File: config.mk
export PLATFORM = asap7
export DESIGN_NAME = audiodac_sinegen_mc
export DESIGN_NICKNAME = d
export VERILOG_FILES = /design/src/rtl/audiodac_pkg.sv /design/src/rtl/audiodac_sinegen_rom.sv /design/src/rtl/audiodac_sinegen_mc.sv
export SDC_FILE = /design/constraint.sdc
export NUM_CORES = 1
export LEC_CHECK = 0
export BUFFER_PORTS_ARGS = -buffer_cell BUFx2_ASAP7_75t_R
export CORE_UTILIZATION = 50
export CORNER = BC
export CTS_CLUSTER_SIZE = 14
export DETAILED_ROUTE_END_ITERATION = 16
export PLACE_DENSITY_LB_ADDON = 0.15
export SYNTH_ARGS = -nofsm -noshare
export SYNTH_HDL_FRONTEND = slang
export SYNTH_SLANG_ARGS = --single-unit
File: constraint.sdc
# times in ps, capacitances in fF
create_clock -name clk_i -period 290 [get_ports clk_i]
set_clock_uncertainty 20 [all_clocks]
set_input_delay 0 -clock clk_i [delete_from_list [all_inputs] [get_ports clk_i]]
set_output_delay 0 -clock clk_i [all_outputs]
set_load 0.5 [all_outputs]
File: src/rtl/audiodac_pkg.sv
// ============================================================================
// Module : audiodac_pkg
// Brief  : Shared types, constants and ROM-table helper for the audiodac
//          multi-channel sine generator.
// Rev    : 1.0  initial release
// ============================================================================
`default_nettype none

package audiodac_pkg;

    localparam int c_DATA_W    = 16;
    localparam int c_LUT_AW    = 6;
    localparam int c_ROM_DEPTH = 2 ** c_LUT_AW;
    localparam real c_PI       = 3.14159265358979323846;

    typedef logic signed [c_DATA_W-1:0] sample_t;

    typedef enum logic [1:0] {
        c_ST_IDLE = 2'd0,
        c_ST_CALC = 2'd1,
        c_ST_DONE = 2'd2
    } state_t;

    // Sampling at bin centres keeps every entry non-zero, so negation never overflows.
    function automatic int rom_value(input int idx, input int data_w, input int lut_aw);
        real amp;
        real s;
        amp = (2.0 ** (data_w - 1)) - 1.0;
        s   = $sin(c_PI / 2.0 * (real'(idx) + 0.5) / real'(2 ** lut_aw));
        return $rtoi(amp * s + 0.5);
    endfunction

endpackage

`default_nettype wire

File: src/rtl/audiodac_sinegen_rom.sv
// ============================================================================
// Module : audiodac_sinegen_rom
// Brief  : Combinational quarter-wave sine magnitude ROM, built at elaboration.
// Rev    : 1.0  initial release
// ============================================================================
`default_nettype none

module audiodac_sinegen_rom
    import audiodac_pkg::*;
#(
    parameter int DATA_W = c_DATA_W,
    parameter int LUT_AW = c_LUT_AW
) (
    input  logic [LUT_AW-1:0] i_addr,
    output logic [DATA_W-2:0] o_mag
);

    logic [DATA_W-2:0] w_rom [2**LUT_AW];

    for (genvar i = 0; i < 2**LUT_AW; i++) begin : g_rom
        localparam int c_VAL = rom_value(i, DATA_W, LUT_AW);
        assign w_rom[i] = (DATA_W-1)'(c_VAL);
    end

    assign o_mag = w_rom[i_addr];

endmodule

`default_nettype wire

File: src/rtl/audiodac_sinegen_mc.sv
// ============================================================================
// Module : audiodac_sinegen_mc
// Brief  : Multi-channel test-tone generator: shared phase accumulator, one
//          time-multiplexed quarter-wave ROM, per-block attenuation.
// Rev    : 1.0  initial release
// ============================================================================
`default_nettype none

module audiodac_sinegen_mc
    import audiodac_pkg::*;
#(
    parameter int NCH       = 2,
    parameter int DATA_W    = c_DATA_W,
    parameter int LUT_AW    = c_LUT_AW,
    parameter int PHASE_W   = 10,
    parameter int STEP_W    = 4,
    parameter int CH_PH_OFS = 2 ** (PHASE_W - 2)
) (
    input  logic                    clk_i,
    input  logic                    rst_n_i,
    input  logic                    data_rd_i,
    input  logic                    tst_sinegen_en,
    input  logic [STEP_W-1:0]       tst_sinegen_step,
    input  logic [2:0]              tst_sinegen_atten,
    output logic [NCH*DATA_W-1:0]   data_o,
    output logic                    data_valid_o,
    output logic                    busy_o
);

    localparam int c_CH_W = (NCH > 1) ? $clog2(NCH) : 1;

    state_t                    r_state;
    state_t                    w_state_nxt;
    logic [c_CH_W-1:0]         r_ch;
    logic [PHASE_W-1:0]        r_acc;
    logic [PHASE_W-1:0]        r_ph;
    logic [STEP_W-1:0]         r_step;
    logic [2:0]                r_atten;
    logic                      r_pend;
    logic signed [DATA_W-1:0]  r_stage [NCH];
    logic [NCH*DATA_W-1:0]     r_data;

    logic                      w_req;
    logic                      w_last;
    logic                      w_start;
    logic [PHASE_W-1:0]        w_acc_upd;
    logic [1:0]                w_q;
    logic [LUT_AW-1:0]         w_a;
    logic [LUT_AW-1:0]         w_addr;
    logic [DATA_W-2:0]         w_mag;
    logic signed [DATA_W-1:0]  w_pos;
    logic signed [DATA_W-1:0]  w_val;
    logic signed [DATA_W-1:0]  w_sample;
    logic [NCH*DATA_W-1:0]     w_next_data;

    assign w_req     = r_pend | data_rd_i;
    assign w_last    = (r_ch == c_CH_W'(NCH - 1));
    assign w_start   = (w_state_nxt == c_ST_CALC) && (r_state != c_ST_CALC);
    assign w_acc_upd = r_acc + PHASE_W'(r_step);

    always_ff @(posedge clk_i or negedge rst_n_i) begin
        if (!rst_n_i) begin
            r_state <= c_ST_IDLE;
        end else begin
            r_state <= w_state_nxt;
        end
    end

    always_comb begin
        w_state_nxt = r_state;
        if (!tst_sinegen_en) begin
            w_state_nxt = c_ST_IDLE;
        end else begin
            case (r_state)
                c_ST_IDLE: if (w_req) w_state_nxt = c_ST_CALC;
                c_ST_CALC: if (w_last) w_state_nxt = c_ST_DONE;
                // A queued request restarts straight from DONE with no idle gap.
                c_ST_DONE: w_state_nxt = w_req ? c_ST_CALC : c_ST_IDLE;
                default:   w_state_nxt = c_ST_IDLE;
            endcase
        end
    end

    always_comb begin
        data_valid_o = (r_state == c_ST_DONE);
        busy_o       = (r_state != c_ST_IDLE);
    end

    // Quadrant mirror/negate around the quarter-wave table; fraction bits drop out in the shift.
    assign w_q    = r_ph[PHASE_W-1 -: 2];
    assign w_a    = LUT_AW'(r_ph >> (PHASE_W - 2 - LUT_AW));
    assign w_addr = w_q[0] ? ~w_a : w_a;

    audiodac_sinegen_rom #(
        .DATA_W (DATA_W),
        .LUT_AW (LUT_AW)
    ) u_rom (
        .i_addr (w_addr),
        .o_mag  (w_mag)
    );

    assign w_pos    = {1'b0, w_mag};
    assign w_val    = w_q[1] ? -w_pos : w_pos;
    assign w_sample = w_val >>> r_atten;

    // Last channel bypasses staging so the whole set lands in data_o on the same edge.
    for (genvar k = 0; k < NCH; k++) begin : g_pack
        if (k == NCH - 1) begin : g_last
            assign w_next_data[k*DATA_W +: DATA_W] = w_sample;
        end else begin : g_staged
            assign w_next_data[k*DATA_W +: DATA_W] = r_stage[k];
        end
    end

    always_ff @(posedge clk_i or negedge rst_n_i) begin
        if (!rst_n_i) begin
            r_ch    <= '0;
            r_acc   <= '0;
            r_ph    <= '0;
            r_step  <= '0;
            r_atten <= '0;
            r_pend  <= 1'b0;
            r_data  <= '0;
            for (int i = 0; i < NCH; i++) begin
                r_stage[i] <= '0;
            end
        end else if (!tst_sinegen_en) begin
            r_ch   <= '0;
            r_acc  <= '0;
            r_pend <= 1'b0;
            r_data <= '0;
        end else begin
            if (r_state == c_ST_DONE) begin
                r_acc <= w_acc_upd;
            end
            if (w_start) begin
                r_ph    <= (r_state == c_ST_DONE) ? w_acc_upd : r_acc;
                r_step  <= tst_sinegen_step;
                r_atten <= tst_sinegen_atten;
                r_ch    <= '0;
                r_pend  <= 1'b0;
            end else if (r_state == c_ST_CALC) begin
                r_ph          <= r_ph + PHASE_W'(CH_PH_OFS);
                r_ch          <= r_ch + c_CH_W'(1);
                r_stage[r_ch] <= w_sample;
                if (data_rd_i) begin
                    r_pend <= 1'b1;
                end
                if (w_last) begin
                    r_data <= w_next_data;
                end
            end
        end
    end

    assign data_o = r_data;

endmodule

`default_nettype wire

# Word level (Yosys, flattened, before mapping)
# Memory sizes are Yosys's and may differ from the RTL's.
# Index checks and enable logic that the tools add are counted.
[op_classes] n_addsub=4 order_cmp=3 eq_ne=9 shifts=1 muxes=27 bitwise_logic=5 reduce_logical=10
[ops] cell="32-bit 2-to-1 mux" n=4
[ops] cell="10-bit 2-to-1 mux" n=4
[ops] cell="32-bit bitwise mux" n=1
[ops] cell="16-bit 2-to-1 mux" n=2
[ops] cell="15-bit 2-to-1 mux" n=2
[ops] cell="16-bit demux with 1-bit select" n=1
[ops] cell="15-bit negation with 16-bit output" n=1
[ops] cell="16-bit by 3-bit >>> shifter with 16-bit output" n=1
[ops] cell="10-bit by 4-bit adder with 10-bit output" n=1
[ops] cell="10-bit by 9-bit adder with 10-bit output, second input constant" n=1
[ops] cell="1-bit 2-to-1 mux" n=8
[ops] cell="7-bit >= comparator, second input constant" n=1
[ops] cell="6-bit NOT with 7-bit output" n=1
[ops] cell="2-bit 2-to-1 mux" n=3
[ops] cell="6-bit 2-to-1 mux" n=1
[ops] cell="2-bit by 1-bit != test with 1-bit output, second input constant" n=3
[ops] cell="6-bit NOT" n=1
[ops] cell="2-bit case mux with 3 select lines" n=1
[ops] cell="2-bit AND reduction" n=3
[ops] cell="3-bit AND reduction" n=2
[ops] cell="2-bit by 1-bit == test with 1-bit output, second input constant" n=2
[ops] cell="2-bit nonzero test" n=2
[ops] cell="3-bit by 1-bit != test with 1-bit output, second input constant" n=1
[ops] cell="3-bit by 2-bit != test with 1-bit output, second input constant" n=1
[ops] cell="10 further kinds" n=11
[word_totals] register_bits=95 romBits=960 inputBits=11 output_inout_bits=34 elab_cells=70 mem_count=1
[mem_list] name="(no name shown)" depth=64 word_bits=15 read_ports=1 rd_clocked_by_memory_dff=0 write_ports=0 line="audiodac_sinegen_rom.sv:25" text="assign o_mag = w_rom[i_addr];"

# Logic depth before layout (Yosys ltp)
[logic_depth] word_depth=13 ltp_mapped=12 ltp_nobuf=11

# Hierarchy
# A second synthesis with hierarchy kept.
[unflattened] hier_cells=750 hier_area_um2=99.552
[by_module_without_submodules] module="audiodac_sinegen_mc" n_inst=1 cells_each=506 area_per_inst_um2=74.110 seq_area_each_um2=29.189
[by_module_without_submodules] module="audiodac_sinegen_rom" n_inst=1 cells_each=244 area_per_inst_um2=25.442 seq_area_each_um2=0.000

# Worst setup path after synthesis
# OpenSTA, ideal clock, no wires.
[synth_timing] path_kind="register to register" from="reg r_ph[6]" to="reg r_stage[16] (netlist bit)" setup_time_ps=5.2 arrival_ps=296.9 required_ps=264.8 setup_slack_ps=-32.1 stages_incl_launch_ff=11 path_buffers=2 period_less_slack_ps=322.1 path_cell_list="DFFASRHQNx1 BUFx6f BUFx3 OA211x2 OA211x2 OR4x1 OA211x2 AO21x1 OR5x1 AO32x1 AO21x2"
[synth_via] elab_chain_cells=10
[synth_rtl] element="start: declaration" line="audiodac_sinegen_mc.sv:36" text="logic [PHASE_W-1:0] r_ph;"
[synth_rtl] element="start signal: assignment" line="audiodac_sinegen_mc.sv:137" text="r_ph <= (r_state == c_ST_DONE) ? w_acc_upd : r_acc;"
[synth_rtl] element="start signal: assignment" line="audiodac_sinegen_mc.sv:143" text="r_ph <= r_ph + PHASE_W'(CH_PH_OFS);"
[synth_rtl] element="6-bit NOT" line="audiodac_sinegen_mc.sv:92" text="assign w_addr = w_q[0] ? ~w_a : w_a;"
[synth_rtl] element="6-bit 2-to-1 mux (*)" line="audiodac_sinegen_mc.sv:92"
[synth_rtl] element="6-bit NOT with 7-bit output (implied by the code) (*)" line="audiodac_sinegen_rom.sv:25"
[synth_rtl] element="memory read 64 x 15 bit (*)"
[synth_rtl] element="15-bit 2-to-1 mux (implied by the code) (*) (2 in series)" line="audiodac_sinegen_rom.sv:25"
[synth_rtl] element="15-bit negation with 16-bit output" line="audiodac_sinegen_mc.sv:103" text="assign w_val = w_q[1] ? -w_pos : w_pos;"
[synth_rtl] element="16-bit 2-to-1 mux (*)" line="audiodac_sinegen_mc.sv:103"
[synth_rtl] element="16-bit by 3-bit >>> shifter with 16-bit output (*)" line="audiodac_sinegen_mc.sv:104" text="assign w_sample = w_val >>> r_atten;"
[synth_rtl] element="32-bit bitwise mux (*)" line="audiodac_sinegen_mc.sv:145" text="r_stage[r_ch] <= w_sample;"
[synth_rtl] element="end signal: indexed assignment" line="audiodac_sinegen_mc.sv:145"
[synth_rtl] element="end: declaration" line="audiodac_sinegen_mc.sv:40" text="logic signed [DATA_W-1:0] r_stage [NCH];"
# Mark *: on every way between the ends. The rest lies on a longest branch, timed or not. The select of a mux whose other input is x is not followed.
# A chain may end at the register's enable or synchronous reset.

# Final worst setup path
[layout_timing] from="reg r_ph[4]" to="reg r_stage[16] (netlist bit)"
# The elaborated chain is that of the path after synthesis.

==> summary.md <==
| Metric | Value |
|---|---|
| Outcome | complete, but fails checks |
| Failing checks | setup timing |
| Tcrit/Tclk final | 116% |
| Per-cell routed wire length | 2.38 um |
| Ys Warns | 1 |
| Top post-synthesis cells by area | DFFASRHQNx1 25%, AO21x1 6.9%, AND2x2 4.3% |
| Dominant cell type by area after synthesis | DFFASRHQNx1 |
| Asr flop ratio synth | 100% |
| Mapped Area | 116 um^2 |
| Post-synthesis sequential area ratio | 25.1% |
| Multi-input gate area | 76.5 um^2 |
| Core area | 230 um^2 |
| Hold path depth | 7 |
| GR Util All Layers | between 10% and 20% |
| Die span in y | 17.3 um |
| Top sig layer | M5 |
| CP startpoint | r_ph[4]$_DFFE_PN0P_ |
| M4 routed WL | 396 um |
| Hold Path Class | primary input to flop |
| Routed WL | 3.22 mm |
| Nets | 1245 |
| CTS HTree Levels | 3 |
| Post-synth top area share | 25.1% |
| VDD IR max | 0.00647 V |
| Worst-path clk slew | 21 ps |
| GP Congestion | 0.633 |
| DRC | 0 |
| FP Rows | between 50 and 60 |
| Wire length on M3 | 1.61 mm |
| Place WS | -40.3 ps |
| Fillers | about 1200 |
| Tmin final | about 340 ps |
| Die ar. | 298 um^2 |
| Unrepaired setup endpoints after global routing | yes |
| Vias in the first global route | 9070 |
| Register bit count reported by yosys | 77 |
| FF/Latch Area | 29.2 um^2 |
| Critical R2R Launch | r_ph[4]$_DFFE_PN0P_ |
| Max Freq | 2980 MHz |
| Main synth FF type | DFFASRHQNx1 |
| Cells after Synth | 920 |
| Max Cap Viol | 0 |
| Maximum fanout along the worst path | 9 |
| Vias/cell | approximately 7.9 |
| Max clock buf depth | 2 |
| I/O pins | 45 |
| Number of buffers created by CTS | 9 |
| Drt first pass iters | 4 |
| Setup violators final | 28 |
| Top-count cell post-synth | AO21x1 |
| Global-route wire length before repair | 4.90 mm |
| Largest net degree at the start of global routing | 40 |
| Yosys cell types | 52 |
| Most frequent cells after synthesis | 92 x AO21x1, 77 x DFFASRHQNx1, 66 x BUFx2, 59 x INVx1, 57 x AND2x2 |
| CTS root buf | BUFx4 |
| Final slew viol count | 0 |
| Final worst-path setup slack | -45.4 ps |
| Worst reg-to-reg path cell count | 10 |
| Die W | about 17 um |
| IO Port Bufs | 44 |
| Mean Syn Cell Area | 0.126 um^2 |
| TritonCTS clock tree | built |
| Ant diodes | 0 |
| CP Class | flop to flop |
| LEAKAGE | 104 nW |
| Iter 0 DRT Violations | roughly 410 |
| Pwr Total | 2.60 mW |
| GR Overflow Total | 0 |
| Via count | 10680 |
| Worst setup EP type | flop |
| CP startpoint kind | flop |
| Final Hold Vio Count | 0 |
| Slew Limit Headroom | 58.0% |
| Routed length on M2 | between 1 and 1.5 mm |
| Clock latency on the worst-skew pair | 50 ps |
| Area growth from synthesis to layout | 27.2% |
| Worst Max-Slew Pin Slew | 135 ps |
| Layout cell share with drive strength beyond 1 | 45.8% |
| Clk sinks | 77 |
| Post-route ant nets | 0 |
| HPWL after DPL | 2.38 mm |
| Power Density | 17500 nW/um^2 |
| Hold_sp | tst_sinegen_atten[2] |
| Crit path required time | 315 ps |
| Initial core utilization | between 50% and 60% |
| Critical Path AT | 360 ps |
[where the power goes]
part,internal [mW],switching [mW],leakage (nW)
logic,0.967,0.923,94.7
registers,0.375,0.0601,8.09
clock network,0.0969,0.176,1.32
total,1.44,1.16,104
[repair_timing]
| action | 4_1_cts | 5_1_grt |
|---|---|---|
| hold endpoints to repair | 95 | 0 |
| resized for setup | 21 | 4 |
| cloned | 3 | 1 |
| setup buffers | 4 | 10 |
| hold buffers | 58 | 0 |
| endpoints found under the setup margin | 28 | 32 |
| pin swaps | 6 | 11 |
[cells by family after synthesis]
logic type / after synthesis / share of synthesized area, %
AO/OA/AOI/OAI: 342 / 36.6
XOR/XNOR: 20 / 2.76
adder cells (fa/ha/maj): 5 / 0.689
buffers and inverters: 157 / 9.62
flip-flops: 77 / 25.1
other: 1 / 0.0376
AND/OR/NAND/NOR: 318 / 25.2
[sequential cells by signal, summed over array words and instances, names as in the netlist]
signal,count
r_step,4
r_acc,10
r_atten,3
r_stage,16
r_state,2
r_pend,1
data_o,32
r_ph,8
r_ch,1
[per-layer routing]
| metal | GRT usage [%] | vias to the layer above |
|---|---|---|
| M3 | 26.1 | 820 |
| M4 | 2.14 | 63 |
| M6 | 0 | 0 |
| M5 | 1.64 | 0 |
| M7 | 0 | - |
| M2 | 31.8 | 5889 |
| M1 | - | 3908 |
[placed cells by master (no fill, tap or decap), drive strengths merged, types with 9 or more instances in the layout]
cell,netlist,layout
BUF,94,327
AO21,94,94
DFFASRHQN,77,77
TIEHI,1,77
INV,63,66
AND2,57,57
NAND2,56,56
OR3,51,51
OA21,40,40
NOR2,38,38
AND3,36,36
OA211,34,34
OR2,27,27
AO221,23,23
AO22,22,22
AND4,21,21
OAI21,20,20
OAI22,20,20
OR4,19,19
AOI21,18,18
AO31,15,16
AO32,16,16
XNOR2,15,15
AOI211,10,10
AOI22,9,9
[critical path: stages, from the launching register on]
cell,delay [ps]
DFFASRHQNx1,51
BUFx6f,21
MAJx2,26
OR2x2,16
OA211x2,27
OR4x1,34
OA211x2,31
AO21x1,18
OR5x1,41
AO32x1,24
AO21x2,18
[through the flow]
stage	utilization, %	hold WS (ps)	instance area (um^2)	setup TNS [ps]	instances
floorplan	-	-36.9	120	-401	996
global placement	60.2	-5.18	139	-848	1257
detailed placement	60.2	-5.00	139	-893	1257
CTS	63.8	0.0888	147	-975	1338
global route	64.3	0.575	148	-1210	1349
finish	64.3	3.03	148	-1062	1349
[final cells by class]
| class | count | share of cell area (%) |
|---|---|---|
| Clock inverter | 7 | 1.09 |
| Tie cell | 77 | 2.27 |
| Clock buffer | 9 | 0.620 |
| Multi-Input combinational cell | 686 | 51.7 |
| Tap cell | 112 | 2.21 |
| Sequential cell | 77 | 19.7 |
| Inverter | 63 | 1.94 |
| Timing Repair Buffer | 318 | 20.5 |
[path summary, 6_finish.rpt]
check | to | slack [ps]
hold reg to reg | data_o[14]$_DFFE_PN0P_ | 19
setup reg to reg | r_stage[16]$_DFFE_PN0P_ | -45
setup / recovery | r_stage[16]$_DFFE_PN0P_ | -45
min in group asynchronous | data_o[29]$_DFFE_PN0P_ | 13
max in group asynchronous | r_step[0]$_DFFE_PN0P_ | 175
hold / removal | r_atten[2]$_DFFE_PN0P_ | 3
Note: power is estimated with default switching activity, not from simulation.
